==> config.mk <==
export PLATFORM = asap7
export DESIGN_NAME = register_file_flat
export DESIGN_NICKNAME = d
export VERILOG_FILES = /design/src/rtl/register_file_pkg.sv /design/src/rtl/register_file_if.sv /design/src/rtl/register_file_read_port.sv /design/src/rtl/register_file.sv /design/src/flat_wrapper.sv
export SDC_FILE = /design/constraint.sdc
export NUM_CORES = 1
export LEC_CHECK = 0
export BUFFER_PORTS_ARGS = -buffer_cell BUFx2_ASAP7_75t_R
export CORE_ASPECT_RATIO = 1.4
export CORE_UTILIZATION = 55
export CORNER = BC
export CTS_BUF_LIST = BUFx2_ASAP7_75t_R BUFx4_ASAP7_75t_R BUFx8_ASAP7_75t_R
export DETAILED_ROUTE_END_ITERATION = 8
export PLACE_DENSITY = 0.77
export SLEW_MARGIN = 20
export SYNTH_ARGS = -nofsm -noshare
export SYNTH_HDL_FRONTEND = slang
export SYNTH_SLANG_ARGS = --single-unit
==> constraint.sdc <==
# times in ps, capacitances in fF
create_clock -name clock -period 620 [get_ports clock]
set_clock_uncertainty 15 [all_clocks]
set_input_delay 124 -clock clock [delete_from_list [all_inputs] [get_ports clock]]
set_output_delay 124 -clock clock [all_outputs]
set_load 10 [all_outputs]
==> src/rtl/register_file_pkg.sv <==
`default_nettype none
// +------------------------------------------------------------------------+
// | Module  : register_file_pkg                                            |
// | Purpose : Shared default sizes and a log2 helper for the register      |
// |           file slice (package, interface, read port, top).             |
// | Ports   : none (package)                                               |
// | Rev     : 1.0  initial release                                         |
// +------------------------------------------------------------------------+
package register_file_pkg;

  localparam int c_default_width   = 16;
  localparam int c_default_depth   = 8;
  localparam int c_default_sources = 4;

  // Ceiling log2; exact for the power-of-two sizes this block accepts.
  function automatic int log2(input int value);
    int result;
    result = 0;
    for (int i = 0; i < 31; i++) begin
      if ((1 << i) < value) begin
        result = i + 1;
      end
    end
    return result;
  endfunction

endpackage
`default_nettype wire

==> src/rtl/register_file_if.sv <==
`default_nettype none
// +------------------------------------------------------------------------+
// | Module  : register_file_if                                             |
// | Purpose : Bundles the write bus and both read ports of register_file.  |
// | Ports   : load, select, in, waddr, clear  - write side                 |
// |           raddr_a, raddr_b                - read addresses             |
// |           out_a, out_b, valid_a, valid_b  - registered read results    |
// |           modport master drives requests, modport slave is the DUT.    |
// | Rev     : 1.0  initial release                                         |
// +------------------------------------------------------------------------+
interface register_file_if
  import register_file_pkg::*;
#(
  parameter int WIDTH   = c_default_width,
  parameter int DEPTH   = c_default_depth,
  parameter int SOURCES = c_default_sources
);
  localparam int AW = log2(DEPTH);
  localparam int SW = log2(SOURCES);

  logic                       load;
  logic [SW-1:0]              select;
  logic [SOURCES*WIDTH-1:0]   in;
  logic [AW-1:0]              waddr;
  logic                       clear;
  logic [AW-1:0]              raddr_a;
  logic [AW-1:0]              raddr_b;
  logic [WIDTH-1:0]           out_a;
  logic [WIDTH-1:0]           out_b;
  logic                       valid_a;
  logic                       valid_b;

  modport master (
    output load, select, in, waddr, clear, raddr_a, raddr_b,
    input  out_a, out_b, valid_a, valid_b
  );

  modport slave (
    input  load, select, in, waddr, clear, raddr_a, raddr_b,
    output out_a, out_b, valid_a, valid_b
  );

endinterface
`default_nettype wire

==> src/rtl/register_file_read_port.sv <==
`default_nettype none
// +------------------------------------------------------------------------+
// | Module  : register_file_read_port                                      |
// | Purpose : One registered read port: selects an entry and its valid     |
// |           bit, optionally forwarding a same-cycle write.               |
// | Ports   : clock, reset (async, active-high)                            |
// |           entries, valids - current storage contents                   |
// |           raddr           - entry to read                              |
// |           load, clear, waddr, wdata - write bus (bypass build only)    |
// |           out, valid      - registered read data and valid flag        |
// | Config  : REGISTER_FILE_BYPASS_EN selects write-through on collision;  |
// |           otherwise the port returns pre-write contents.               |
// | Rev     : 1.0  initial release                                         |
// +------------------------------------------------------------------------+
module register_file_read_port
  import register_file_pkg::*;
#(
  parameter  int WIDTH = c_default_width,
  parameter  int DEPTH = c_default_depth,
  localparam int AW    = log2(DEPTH)
) (
  input  logic                        clock,
  input  logic                        reset,
  input  logic [DEPTH-1:0][WIDTH-1:0] entries,
  input  logic [DEPTH-1:0]            valids,
  input  logic [AW-1:0]               raddr,
`ifdef REGISTER_FILE_BYPASS_EN
  input  logic                        load,
  input  logic                        clear,
  input  logic [AW-1:0]               waddr,
  input  logic [WIDTH-1:0]            wdata,
`endif
  output logic [WIDTH-1:0]            out,
  output logic                        valid
);

  logic [WIDTH-1:0] w_data;
  logic             w_valid;
  logic [WIDTH-1:0] r_out;
  logic             r_valid;

  always_comb begin
    w_data  = entries[raddr];
    w_valid = valids[raddr];
`ifdef REGISTER_FILE_BYPASS_EN
    // Forward the incoming write; otherwise reflect the post-edge valid
    // state, which a concurrent clear drops to zero.
    if (load && (raddr == waddr)) begin
      w_data  = wdata;
      w_valid = 1'b1;
    end else if (clear) begin
      w_valid = 1'b0;
    end
`endif
  end

  always_ff @(posedge clock or posedge reset) begin
    if (reset) begin
      r_out   <= '0;
      r_valid <= 1'b0;
    end else begin
      r_out   <= w_data;
      r_valid <= w_valid;
    end
  end

  assign out   = r_out;
  assign valid = r_valid;

endmodule
`default_nettype wire

==> src/rtl/register_file.sv <==
`default_nettype none
// +------------------------------------------------------------------------+
// | Module  : register_file                                                |
// | Purpose : DEPTH x WIDTH register file with a SOURCES-way write mux,    |
// |           per-entry valid bits, synchronous clear and two registered   |
// |           read ports.                                                  |
// | Ports   : clock  - rising-edge clock                                   |
// |           reset  - asynchronous, active-high                           |
// |           bus    - register_file_if.slave (write bus + read ports)     |
// | Config  : REGISTER_FILE_BYPASS_EN enables write-through on read/write  |
// |           collisions (default build returns pre-write contents).       |
// | Rev     : 1.0  initial release                                         |
// +------------------------------------------------------------------------+
module register_file
  import register_file_pkg::*;
#(
  parameter  int WIDTH   = c_default_width,
  parameter  int DEPTH   = c_default_depth,
  parameter  int SOURCES = c_default_sources,
  localparam int AW      = log2(DEPTH),
  localparam int SW      = log2(SOURCES)
) (
  input  logic          clock,
  input  logic          reset,
  register_file_if.slave bus
);

  logic [WIDTH-1:0]            w_sources [SOURCES];
  logic [SW-1:0]               w_select;
  logic [AW-1:0]               w_waddr;
  logic [WIDTH-1:0]            w_wdata;
  logic [DEPTH-1:0][WIDTH-1:0] r_mem;
  logic [DEPTH-1:0]            r_valid;

  // Unpack the source bus so the mux is a plain indexed read.
  for (genvar k = 0; k < SOURCES; k++) begin : g_src
    assign w_sources[k] = bus.in[k*WIDTH +: WIDTH];
  end

  assign w_select = bus.select;
  assign w_waddr  = bus.waddr;
  assign w_wdata  = w_sources[w_select];

  // Clear is applied first so a same-cycle write re-validates its entry.
  always_ff @(posedge clock or posedge reset) begin
    if (reset) begin
      r_mem   <= '0;
      r_valid <= '0;
    end else begin
      if (bus.clear) begin
        r_valid <= '0;
      end
      if (bus.load) begin
        r_mem[w_waddr]   <= w_wdata;
        r_valid[w_waddr] <= 1'b1;
      end
    end
  end

  register_file_read_port #(
    .WIDTH (WIDTH),
    .DEPTH (DEPTH)
  ) u_port_a (
    .clock   (clock),
    .reset   (reset),
    .entries (r_mem),
    .valids  (r_valid),
    .raddr   (bus.raddr_a),
`ifdef REGISTER_FILE_BYPASS_EN
    .load    (bus.load),
    .clear   (bus.clear),
    .waddr   (w_waddr),
    .wdata   (w_wdata),
`endif
    .out     (bus.out_a),
    .valid   (bus.valid_a)
  );

  register_file_read_port #(
    .WIDTH (WIDTH),
    .DEPTH (DEPTH)
  ) u_port_b (
    .clock   (clock),
    .reset   (reset),
    .entries (r_mem),
    .valids  (r_valid),
    .raddr   (bus.raddr_b),
`ifdef REGISTER_FILE_BYPASS_EN
    .load    (bus.load),
    .clear   (bus.clear),
    .waddr   (w_waddr),
    .wdata   (w_wdata),
`endif
    .out     (bus.out_b),
    .valid   (bus.valid_b)
  );

endmodule
`default_nettype wire

==> src/flat_wrapper.sv <==
// flat-port wrapper written by rule: the top's interface ports become plain ports
module register_file_flat import register_file_pkg::*;
#(
  parameter  int WIDTH   = c_default_width,
  parameter  int DEPTH   = c_default_depth,
  parameter  int SOURCES = c_default_sources,
  localparam int AW      = log2(DEPTH),
  localparam int SW      = log2(SOURCES)
)
  (clock, reset, bus_load, bus_select, bus_in, bus_waddr, bus_clear, bus_raddr_a, bus_raddr_b, bus_out_a, bus_out_b, bus_valid_a, bus_valid_b);
  register_file_if #(.WIDTH(WIDTH), .DEPTH(DEPTH), .SOURCES(SOURCES)) bus_i ();
  input  logic clock;
  input  logic reset;
  input wire logic [$bits(bus_i.load)-1:0] bus_load;
  input wire logic [$bits(bus_i.select)-1:0] bus_select;
  input wire logic [$bits(bus_i.in)-1:0] bus_in;
  input wire logic [$bits(bus_i.waddr)-1:0] bus_waddr;
  input wire logic [$bits(bus_i.clear)-1:0] bus_clear;
  input wire logic [$bits(bus_i.raddr_a)-1:0] bus_raddr_a;
  input wire logic [$bits(bus_i.raddr_b)-1:0] bus_raddr_b;
  output wire logic [$bits(bus_i.out_a)-1:0] bus_out_a;
  output wire logic [$bits(bus_i.out_b)-1:0] bus_out_b;
  output wire logic [$bits(bus_i.valid_a)-1:0] bus_valid_a;
  output wire logic [$bits(bus_i.valid_b)-1:0] bus_valid_b;
  assign bus_i.load = bus_load;
  assign bus_i.select = bus_select;
  assign bus_i.in = bus_in;
  assign bus_i.waddr = bus_waddr;
  assign bus_i.clear = bus_clear;
  assign bus_i.raddr_a = bus_raddr_a;
  assign bus_i.raddr_b = bus_raddr_b;
  assign bus_out_a = bus_i.out_a;
  assign bus_out_b = bus_i.out_b;
  assign bus_valid_a = bus_i.valid_a;
  assign bus_valid_b = bus_i.valid_b;
  register_file #(.WIDTH(WIDTH), .DEPTH(DEPTH), .SOURCES(SOURCES)) u_core (.clock(clock), .reset(reset), .bus(bus_i));
endmodule
==> results by group, run 1 <==
Synthesis
  – Post-Syn Area: 154 µm²
  – Yosys cell types: 23
  – Post-Syn Instances: 1,133
  – Sequential area share after synthesis: 0.418
  – Synth warn: 1
  – #FFs+latches synth: 170
  – Post-Syn Area per Cell: 0.136 µm²

Cells and area
  – Nets: 1,435
  – Area growth from synthesis to layout: 9.27%
  – Finished Layout Cells: 1,515
  – Share of layout cells above drive strength 1: 0.351
  – # diodes: 0

Global routing
  – Vias in the first global route: 9,664
  – Total grt overflow: 0
  – First-pass GRT wire length: 5.13 mm
  – Largest net degree at the start of global routing: 87
  – GRT Total Usage: 0.115

Setup path
  – R2R Setup Slk: 467 ps
  – CP max stage delay: 74 ps
  – Crit path kind: input pin to register
  – Worst-path maximum fanout: 56
  – CP max-delay cell: BUFx2
  – FF-to-FF Start: u_core.r_mem[110]$_DFFE_PP0P_
  – End of the worst register-to-register path: u_core.u_port_a.out[14]$_DFF_PP0_
  – WP depth: 6
  – Cells along the critical path: BUFx2, BUFx3, NAND2x1, OA211x2, OR3x1, OA21x2
  – Required time of the worst setup path: 658 ps
  – Critical Path AT: 348 ps
  – R2r worst-path depth: 4
  – CP bufs+invs: 2
  – Critical path startpoint category: input pin
  – CP Capture Point: u_core.u_port_a.out[10]$_DFF_PP0_
  – CP Launch Point: bus_raddr_a[1]
  – CP delay by family, top: buffers and inverters
  – Worst setup EP type: register

Floorplan
  – Core area: 278 µm²
  – Die ar.: 352 µm²
  – Die Ht: 21.8 µm
  – Die Width: 16.2 µm
  – # rows: 73
  – Initial Util: 0.555
  – IO Pins: 113

Drt
  – Via density: 7.20
  – 1st-iter DRT viols: 408
  – Vias: 10,900
  – Drt wl/cell: 2.19 µm
  – Total Wirelength: 3.31 mm
  – Detail Route Antenna Nets: 0
  – Router iterations before antenna repair: 4
  – Post-route DRC violation count: 0

Place
  – Placed cell count: 1,477
  – Dpl hpwl: 2.19 mm
  – PortBufs: 112
  – GPL Wtd Cong: 0.578
  – Dpl ws: 262 ps

CTS
  – Num CTS Buffers: 17
  – Post-CTS Setup Inserts: 0
  – H-tree Lvls: 4
  – Root buffer cell: BUFx4
  – CTS clock-pin slew for the worst setup and hold paths: 14 ps
  – Clock sink total: 170
  – Hold-fix buffer count after cts: 0
  – Post-cts resize count: 0
  – Skew-Pair Late Insertion Delay: 62 ps
  – Clk buf depth: 2
  – Clock tree from TritonCTS: built

STA
  – Final WS setup: 310 ps
  – Slew @ Worst Pin: 251 ps
  – Period utilization: 0.500
  – Relative slew slack: 0.216
  – Max Slew Vio Count: 0
  – Sum Neg Setup Slack: 0 ps
  – Final Hold Fails: 0
  – Final Setup Violations: 0
  – RSZ-0062 raised after global routing: no
  – Highest Clock Rate: 3230 MHz
  – Min cycle time layout: 310 ps

Flow run
  – Max Cap Violations: 0

Power
  – Tot Pwr: 1.32 mW
  – Power per cell area: 7820 nW/µm²
  – Pleak: 84.9 nW
  – Worst IR Drop VDD: 2.12 mV

Run status
  – Status: completed

Hold path
  – Worst Hold Class: register to register
  – Min-delay src: u_core.r_valid[0]$_DFF_PP0_
-- logic make-up (layout without fill, tap and decap cells) --
kind of cell,Yosys count,in the layout,synth area share
other cells,1,170,0.000284
simple gates,356,356,0.209
buf+inv,234,301,0.119
flops,170,170,0.418
compound gates,372,372,0.253
-- through the flow --
stage               hold slack (ps)  cell area (µm²)  utilization
global placement               23.4              163        0.586
detailed placement             23.6              163        0.586
floorplan                      22.0              162            -
finish                         23.4              169        0.607
global route                   25.1              169        0.607
CTS                            23.7              167        0.602
-- worst min-delay path by stage --
stage	end	slack (ps)	cells after the start
global placement	u_core.r_valid[0]$_DFF_PP0_	23	1
finish	u_core.r_valid[0]$_DFF_PP0_	23	1
global route	u_core.r_valid[3]$_DFF_PP0_	25	1
CTS	u_core.r_valid[3]$_DFF_PP0_	24	1
floorplan	u_core.r_valid[4]$_DFF_PP0_	22	1
detailed placement	u_core.r_valid[3]$_DFF_PP0_	24	1
-- registers in the layout, indices dropped and copies added (netlist names) --
register and count:
u_core.r_mem 128, u_core.u_port_b.valid 1, u_core.r_valid 8, u_core.u_port_a.out 16, u_core.u_port_b.out 16, u_core.u_port_a.valid 1
-- worst reg2reg max path, delay by kind of cell, from the launching register on --
kind | cells | stage delay, ps
simple gates | 2 | 30
flops | 1 | 52
compound gates | 2 | 48
-- layout make-up --
type | instances | area [µm²]
tap | 146 | 4.26
tie | 170 | 7.44
timing repair buffer | 124 | 10.1
sequential | 170 | 64.4
fill | 1482 | 109
multi-input combinational | 728 | 71.3
clock buffer | 21 | 3.50
inverter | 145 | 6.58
clock inverter | 11 | 0.846
-- cell usage in the layout (no fill, tap or decap), types with 3 or more instances in the layout --
| cell type | instances |
|---|---|
| OAI21x1 | 7 |
| BUFx8 | 19 |
| BUFx3 | 5 |
| OR3x1 | 38 |
| INVx1 | 134 |
| BUFx2 | 113 |
| INVx3 | 7 |
| NOR2x1 | 51 |
| BUFx10 | 3 |
| OA211x2 | 134 |
| INVx4 | 3 |
| TIEHIx1 | 170 |
| AO21x1 | 68 |
| DFFASRHQNx1 | 170 |
| AO21x2 | 16 |
| INVx2 | 10 |
| OR4x1 | 3 |
| OA21x2 | 146 |
| NOR2x2 | 16 |
| NAND2x1 | 246 |
-- synthesized netlist by cell type, drive strengths merged --
cell type	n	area, µm²
INV	145	6.55
AO21	84	7.58
OA211	134	15.6
TIEHI	1	0.0437
OAI22	1	0.146
NOR2	67	6.79
NAND2	248	21.8
BUF	89	11.9
OAI21	7	0.816
DFFASRHQN	170	64.4
OR4	3	0.306
OR3	38	3.32
OA21	146	14.9
-- metal layers --
| layer | track usage | wire length (µm) | part of all wire | vias to the layer above |
|---|---|---|---|---|
| M1 | - | - | - | 4002 |
| M7 | 0 | 0 | 0 | - |
| M6 | 0 | 0 | 0 | 0 |
| M4 | 0.0237 | 354 | 0.11 | 72 |
| M2 | 0.265 | 1160 | 0.35 | 6054 |
| M5 | 0.0305 | 77 | 0.023 | 2 |
| M3 | 0.241 | 1720 | 0.52 | 778 |
-- report_power, final --
part | internal [mW] | switching (mW) | total (mW)
Sequential | 0.483 | 0.0796 | 0.562
Combinational | 0.226 | 0.223 | 0.449
Clock | 0.153 | 0.153 | 0.307
(Power assumes the default switching activity.)
==> inputs of run 2 (changes only) <==
--- a/config.mk
+++ b/config.mk
@@ -11,7 +11,7 @@
 export CORNER = BC
 export CTS_BUF_LIST = BUFx2_ASAP7_75t_R BUFx4_ASAP7_75t_R BUFx8_ASAP7_75t_R
 export DETAILED_ROUTE_END_ITERATION = 8
-export PLACE_DENSITY = 0.77
+export PLACE_DENSITY = 0.79
 export SLEW_MARGIN = 20
 export SYNTH_ARGS = -nofsm -noshare
 export SYNTH_HDL_FRONTEND = slang
==> constraint.sdc (replaced) <==
# times in ps, capacitances in fF
create_clock -name clock -period 258 [get_ports clock]
set_clock_uncertainty 15 [all_clocks]
set_input_delay 51.6 -clock clock [delete_from_list [all_inputs] [get_ports clock]]
set_output_delay 51.6 -clock clock [all_outputs]
set_load 10 [all_outputs]
==> run 2 against run 1 <==
Against the previous run:
- combinational power grew 140%
- clock power grew 140%
- sequential power grew 140%
- utilization grew 0.94 points
- hold slack lost 22 ps
- non-clock buffer count grew 22
- critical path depth shrank 4
- global-route usage grew 0.15 points
- register-to-register slack lost 360 ps
- via count shrank 0.19%
- design area grew 1.5%
- die area is the same
- critical endpoint is now bus_out_b[5]
==> results by group, run 2 (synthesized netlist as in run 1, its figures left out) <==
Run status
  – Status: completed

STA
  – Highest Clock Rate: 4720 MHz
  – Min cycle time layout: 212 ps
  – Relative slew slack: 0.677 (+0.461)
  – Final Setup Violations: 0 (unchanged)
  – Max Slew Vio Count: 0 (unchanged)
  – Period utilization: 0.822
  – Fin Hold WS: 1.67 ps (-21.8 ps)
  – Final Hold Fails: 0 (unchanged)
  – RSZ-0062 raised after global routing: no
  – Slew @ Worst Pin: 103 ps (-147 ps)
  – Sum Neg Setup Slack: 0 ps (unchanged)

Place
  – Dpl hpwl: 2.26 mm (+3.3%)
  – PortBufs: 112 (unchanged)
  – GPL Wtd Cong: 0.583 (+0.87%)

Setup path
  – Worst setup EP type: primary output
  – Required time of the worst setup path: 191 ps (-467 ps)
  – Critical Path AT: 145 ps (-203 ps)
  – Worst-path maximum fanout: 1 (-98%)
  – WP depth: 2 (-4)
  – FF-to-FF Start: u_core.r_valid[7]$_DFF_PP0_
  – R2R Setup Slk: 107 ps (-360 ps)
  – CP delay by family, top: flip-flops
  – Crit path kind: register to primary output
  – End of the worst register-to-register path: u_core.u_port_a.valid$_DFF_PP0_
  – CP max stage delay: 47 ps (-27 ps)
  – CP max-delay cell: DFFASRHQNx1
  – Critical path startpoint category: register
  – CP bufs+invs: 2 (unchanged)
  – Cells along the critical path: INVx1, BUFx2
  – R2r worst-path depth: 4 (unchanged)

Power
  – Tot Pwr: 3.16 mW (+140%)
  – Power per cell area: 18,500 nW/µm² (+140%)
  – Pleak: 86.8 nW (+2.3%)
  – Worst IR Drop VDD: 4.90 mV (+130%)

CTS
  – Num CTS Buffers: 17 (unchanged)
  – Post-cts resize count: 0 (unchanged)
  – Clk buf depth: 2 (unchanged)
  – Skew-Pair Late Insertion Delay: 64 ps (+2 ps)
  – Post-CTS Setup Inserts: 0 (unchanged)
  – H-tree Lvls: 4 (unchanged)
  – Root buffer cell: BUFx4
  – Clock tree from TritonCTS: built
  – Clock sink total: 170 (unchanged)
  – CTS clock-pin slew for the worst setup and hold paths: 15 ps (about the same)

Cells and area
  – Most frequent cells in the layout: NAND2x1, DFFASRHQNx1, TIEHIx1, OA21x2
  – Nets: 1,457 (+1.5%)
  – Area growth from synthesis to layout: 11.0%
  – # diodes: 0 (unchanged)
  – Sequential cell area: 64.4 µm² (unchanged)
  – Register with the most flip-flops: u_core.r_mem
  – Multi-input combinational cell area: 71.3 µm² (unchanged)
  – Layout fillers: 1,525 (+2.9%)
  – Max reg flops: 128 (unchanged)
  – Share of layout cells above drive strength 1: 0.362 (+0.0103)
  – Utilization after layout: 0.616 (+0.00939)
  – Commonest non-fill, non-tap cell in the layout: NAND2x1

Drt
  – 1st-iter DRT viols: 253 (-38%)
  – Total Wirelength: 3.34 mm (+0.81%)
  – Via density: 7.08 (-1.6%)
  – Detail Route Antenna Nets: 0 (unchanged)
  – Vias: 10,900 (-0.19%)
  – Router iterations before antenna repair: 4 (unchanged)
  – Post-route DRC violation count: 0 (unchanged)
  – Drt wl/cell: 2.17 µm (-0.63%)

Global routing
  – Largest net degree at the start of global routing: 62 (-29%)
  – GRT Total Usage: 0.116 (+0.00153)
  – Vias in the first global route: 9,991 (+3.4%)
  – First-pass GRT wire length: 5.19 mm (+1.2%)
  – Total grt overflow: 0 (unchanged)

Floorplan
  – # rows: 73 (unchanged)
  – IO Pins: 113 (unchanged)
  – Die Ht: 21.8 µm (unchanged)
  – Initial Util: 0.555 (unchanged)
  – Die ar.: 352 µm² (unchanged)
  – Die Width: 16.2 µm (unchanged)
  – Core area: 278 µm² (unchanged)

Hold path
  – Worst Hold Class: input pin to asynchronous set/reset pin

Flow run
  – Max Cap Violations: 0 (unchanged)
## run 2: changes by cell type in the layout (fill, tap and decap cells not counted), sizes merged
cell | before | now
BUF | 145 | 163
CKINVDC | 0 | 2
INV | 156 | 158
## run 2: worst min-delay path, delay by kind of cell
family | cells | cell delay (ps)
buffers and inverters | 3 | 53
## run 2: worst max path at each step
stage	from	end
2_1_floorplan	reset	u_core.r_mem[0]$_DFFE_PP0P_
3_3_place_gp	bus_raddr_b[0]	u_core.u_port_b.out[5]$_DFF_PP0_
3_5_place_dp	bus_raddr_b[0]	u_core.u_port_b.out[3]$_DFF_PP0_
4_1_cts	u_core.u_port_b.out[14]$_DFF_PP0_	bus_out_b[14]
5_1_grt	u_core.u_port_b.out[14]$_DFF_PP0_	bus_out_b[14]
6_report	u_core.u_port_b.out[5]$_DFF_PP0_	bus_out_b[5]
## run 2: metal layers
| layer | up-vias | wire length, µm | track usage |
|---|---|---|---|
| M6 | 0 | 0 | 0 |
| M1 | 4046 | - | - |
| M2 | 5998 | 1070 | 0.255 |
| M7 | - | 0 | 0 |
| M4 | 77 | 413 | 0.0253 |
| M3 | 766 | 1780 | 0.254 |
| M5 | 0 | 82 | 0.0307 |
## run 2: what timing repair did
item	in CTS	in global routing
hold buffers	3	0
hold endpoints to repair	39	0
endpoints found under the setup margin	0	0
## run 2: cell type report
cell class | instances | share of cell area
clock buffer | 17 | 0.0170
clock inverter | 15 | 0.0107
inverter | 145 | 0.0384
multi-input combinational | 728 | 0.417
sequential | 170 | 0.377
tap | 146 | 0.0249
tie | 170 | 0.0435
timing repair buffer | 146 | 0.0723
## run 2: per-stage QoR
step / std cells / worst slack [ps] / area (µm²)
after floorplan: 1302 / 36.4 / 162
after global placement: 1502 / 18.9 / 166
after detailed placement: 1502 / 18.3 / 166
after CTS: 1537 / 43.1 / 171
after global routing: 1537 / 39.4 / 171
final: 1537 / 46.0 / 171
## run 2: report_power, final
part | internal, mW | switching (mW) | total (mW)
Clock | 0.331 | 0.404 | 0.735
Combinational | 0.542 | 0.538 | 1.08
Sequential | 1.16 | 0.188 | 1.35
Total | 2.03 | 1.13 | 3.16
==> inputs of run 3 (changes only) <==
==> constraint.sdc (replaced) <==
# times in ps, capacitances in fF
create_clock -name clock -period 180 [get_ports clock]
set_clock_uncertainty 15 [all_clocks]
set_input_delay 36 -clock clock [delete_from_list [all_inputs] [get_ports clock]]
set_output_delay 36 -clock clock [all_outputs]
set_load 10 [all_outputs]
==> run 3 against run 2 <==
Against the previous run:
- largest power group unchanged
- the flow now finishes with violations (negative setup slack)
- sequential share of layout area is 1.2 points lower
- routed wire length is 1.7% lower
- combinational power is 53% higher
- register-to-register slack worse by 76 ps
- power is 46% higher
- non-clock buffer count is 32 higher
- largest cell class unchanged
- clock-buffer cell count is 6 higher
- critical path depth stayed put
- flip-flop and latch count stayed put
- setup slack worse by 53 ps
- final cell count is 2.0% higher
- utilization is 2.1 points higher
==> results by group, run 3 (synthesized netlist as in run 1, its figures left out) <==
Run status
  – Failing checks: negative setup slack
  – Status: finished, violations left

Hold path
  – Worst Hold Class: input pin to register

Setup path
  – FF-to-FF Start: u_core.r_valid[7]$_DFF_PP0_
  – CP bufs+invs: 2 (unchanged)
  – WP depth: 2 (unchanged)
  – Worst setup EP type: primary output
  – Cells along the critical path: INVx1, BUFx6f
  – CP max stage delay: 44 ps (-3 ps)
  – R2R Setup Slk: 30 ps (-76 ps)
  – R2r worst-path depth: 4 (unchanged)
  – CP Launch Point: u_core.u_port_b.out[2]$_DFF_PP0_
  – Critical Path AT: 136 ps (-9 ps)
  – CP max-delay cell: DFFASRHQNx1
  – End of the worst register-to-register path: u_core.u_port_a.valid$_DFF_PP0_
  – Critical path startpoint category: register
  – CP delay by family, top: flip-flops
  – Crit path kind: register to primary output
  – Required time of the worst setup path: 129 ps (-62 ps)
  – Worst-path maximum fanout: 1 (unchanged)
  – CP Capture Point: bus_out_b[2]

CTS
  – Clock tree from TritonCTS: built
  – Post-CTS Setup Inserts: 0 (unchanged)
  – Skew-Pair Late Insertion Delay: 62 ps (-2 ps)
  – Root buffer cell: BUFx4
  – Num CTS Buffers: 17 (unchanged)
  – CTS clock-pin slew for the worst setup and hold paths: 14 ps (about the same)
  – Clk buf depth: 2 (unchanged)
  – H-tree Lvls: 4 (unchanged)
  – Clock sink total: 170 (unchanged)

Drt
  – Detail Route Antenna Nets: 0 (unchanged)
  – Wire length on M3: 1.79 mm (+0.62%)
  – M2 WL: 1.01 mm (-5.8%)
  – 1st-iter DRT viols: 254 (+0.40%)
  – M4 wire length: 424 µm (+2.7%)
  – Post-route DRC violation count: 0 (unchanged)
  – Router iterations before antenna repair: 4 (unchanged)
  – Via density: 6.94 (-2.0%)
  – Vias: 10,900 (-0.064%)
  – Total Wirelength: 3.29 mm (-1.7%)
  – Drt wl/cell: 2.10 µm (-3.6%)

Power
  – Power per cell area: 26,100 nW/µm² (+41%)
  – Pleak: 94.2 nW (+8.5%)
  – Worst IR Drop VDD: 7.94 mV (+62%)

Cells and area
  – Utilization after layout: 0.637 (+0.0207)
  – Layout fillers: 1,470 (-3.6%)
  – Nets: 1,489 (+2.2%)
  – # diodes: 0 (unchanged)
  – Commonest non-fill, non-tap cell in the layout: NAND2x1
  – Finished Layout Cells: 1,568 (+2.0%)
  – Max reg flops: 128 (unchanged)
  – Register with the most flip-flops: u_core.r_mem
  – Area growth from synthesis to layout: 14.7%
  – Final instance area: 177 µm² (+3.4%)
  – Most frequent cells in the layout: NAND2x1, DFFASRHQNx1, TIEHIx1, OA21x2, OA211x2
  – Share of layout cells above drive strength 1: 0.376 (+0.0146)

STA
  – Final Setup Violations: 16 (+16)
  – Relative slew slack: 0.737 (+0.0604)
  – Fin Hold WS: 4.34 ps (+2.67 ps)
  – Highest Clock Rate: 5350 MHz
  – Period utilization: 1.04
  – RSZ-0062 raised after global routing: yes
  – Final WS setup: -7.07 ps (-53.1 ps)
  – Max Slew Vio Count: 0 (unchanged)
  – Min cycle time layout: 187 ps
  – Final Hold Fails: 0 (unchanged)
  – Slew @ Worst Pin: 84.1 ps (-19.3 ps)

Global routing
  – Vias in the first global route: 10,000 (+0.56%)
  – Total grt overflow: 0 (unchanged)
  – GRT Total Usage: 0.115 (-0.00142)
  – First-pass GRT wire length: 5.13 mm (-1.3%)
  – Largest net degree at the start of global routing: 55 (-11%)

Floorplan
  – Die ar.: 352 µm² (unchanged)
  – Die Width: 16.2 µm (unchanged)
  – Core area: 278 µm² (unchanged)
  – Initial Util: 0.555 (unchanged)
  – Die Ht: 21.8 µm (unchanged)
  – # rows: 73 (unchanged)
  – IO Pins: 113 (unchanged)

Place
  – PortBufs: 112 (unchanged)
  – Dpl ws: -4.56 ps (-22.9 ps)
  – Dpl hpwl: 2.35 mm (+4.3%)
  – Placed cell areas: 170 µm² (+2.1%)
  – Placed cell count: 1,530 (+1.9%)
  – GPL Wtd Cong: 0.575 (-1.4%)

Flow run
  – Max Cap Violations: 0 (unchanged)
==> run 3: worst min-delay path: stages <==
cell	delay, ps
BUFx2	16
NAND2x2	9
BUFx3	13
OAI22x1	6
BUFx2	13
==> run 3: through the flow <==
step,power [mW],setup TNS (ps)
finish,4.61,-55.9
CTS,4.61,-93.9
floorplan,3.31,0
global route,4.75,-265
detailed placement,3.52,-224
global placement,3.50,-130
==> run 3: worst min path at each step <==
stage | from | end | slack [ps] | depth (start not counted)
4_1_cts | bus_clear | u_core.r_valid[1]$_DFF_PP0_ | 0.5 | 4
3_5_place_dp | u_core.r_valid[5]$_DFF_PP0_ | u_core.r_valid[5]$_DFF_PP0_ | 23 | 1
2_1_floorplan | u_core.r_valid[4]$_DFF_PP0_ | u_core.r_valid[4]$_DFF_PP0_ | 22 | 1
3_3_place_gp | u_core.r_valid[4]$_DFF_PP0_ | u_core.r_valid[4]$_DFF_PP0_ | 23 | 1
6_report | bus_waddr[2] | u_core.r_valid[7]$_DFF_PP0_ | 4 | 5
5_1_grt | bus_waddr[2] | u_core.r_valid[7]$_DFF_PP0_ | 2 | 5
==> run 3: routing by layer <==
layer  part of all wire  GRT usage  vias up
M4                 0.13     0.0380       76
M5                0.020     0.0240        0
M2                 0.31      0.239     5964
M6                    0          0        0
M3                 0.54      0.256      731
M7                    0          0        -
M1                    -          -     4109
==> run 3: layout make-up <==
class                           count  area, µm²  share of cell area
Clock buffer                       23       3.65              0.0206
Sequential cell                   170       64.4               0.364
Clock inverter                      8      0.539             0.00305
Tie cell                          170       7.44              0.0420
Timing Repair Buffer              178       18.6               0.105
Multi-Input combinational cell    728       71.3               0.403
Inverter                          145       6.59              0.0373
Tap cell                          146       4.26              0.0241
==> run 3: repair_timing <==
item | CTS | global route
setup endpoints to repair | 34 | 34
hold buffers | 6 | 1
endpoints found under the hold margin | 25 | 2
gates resized for setup | 103 | 0
==> run 3: report_power, final <==
part	internal (mW)	switching [mW]
Clock	0.531	0.498
Combinational	0.865	0.789
Sequential	1.66	0.265
Total	3.06	1.55
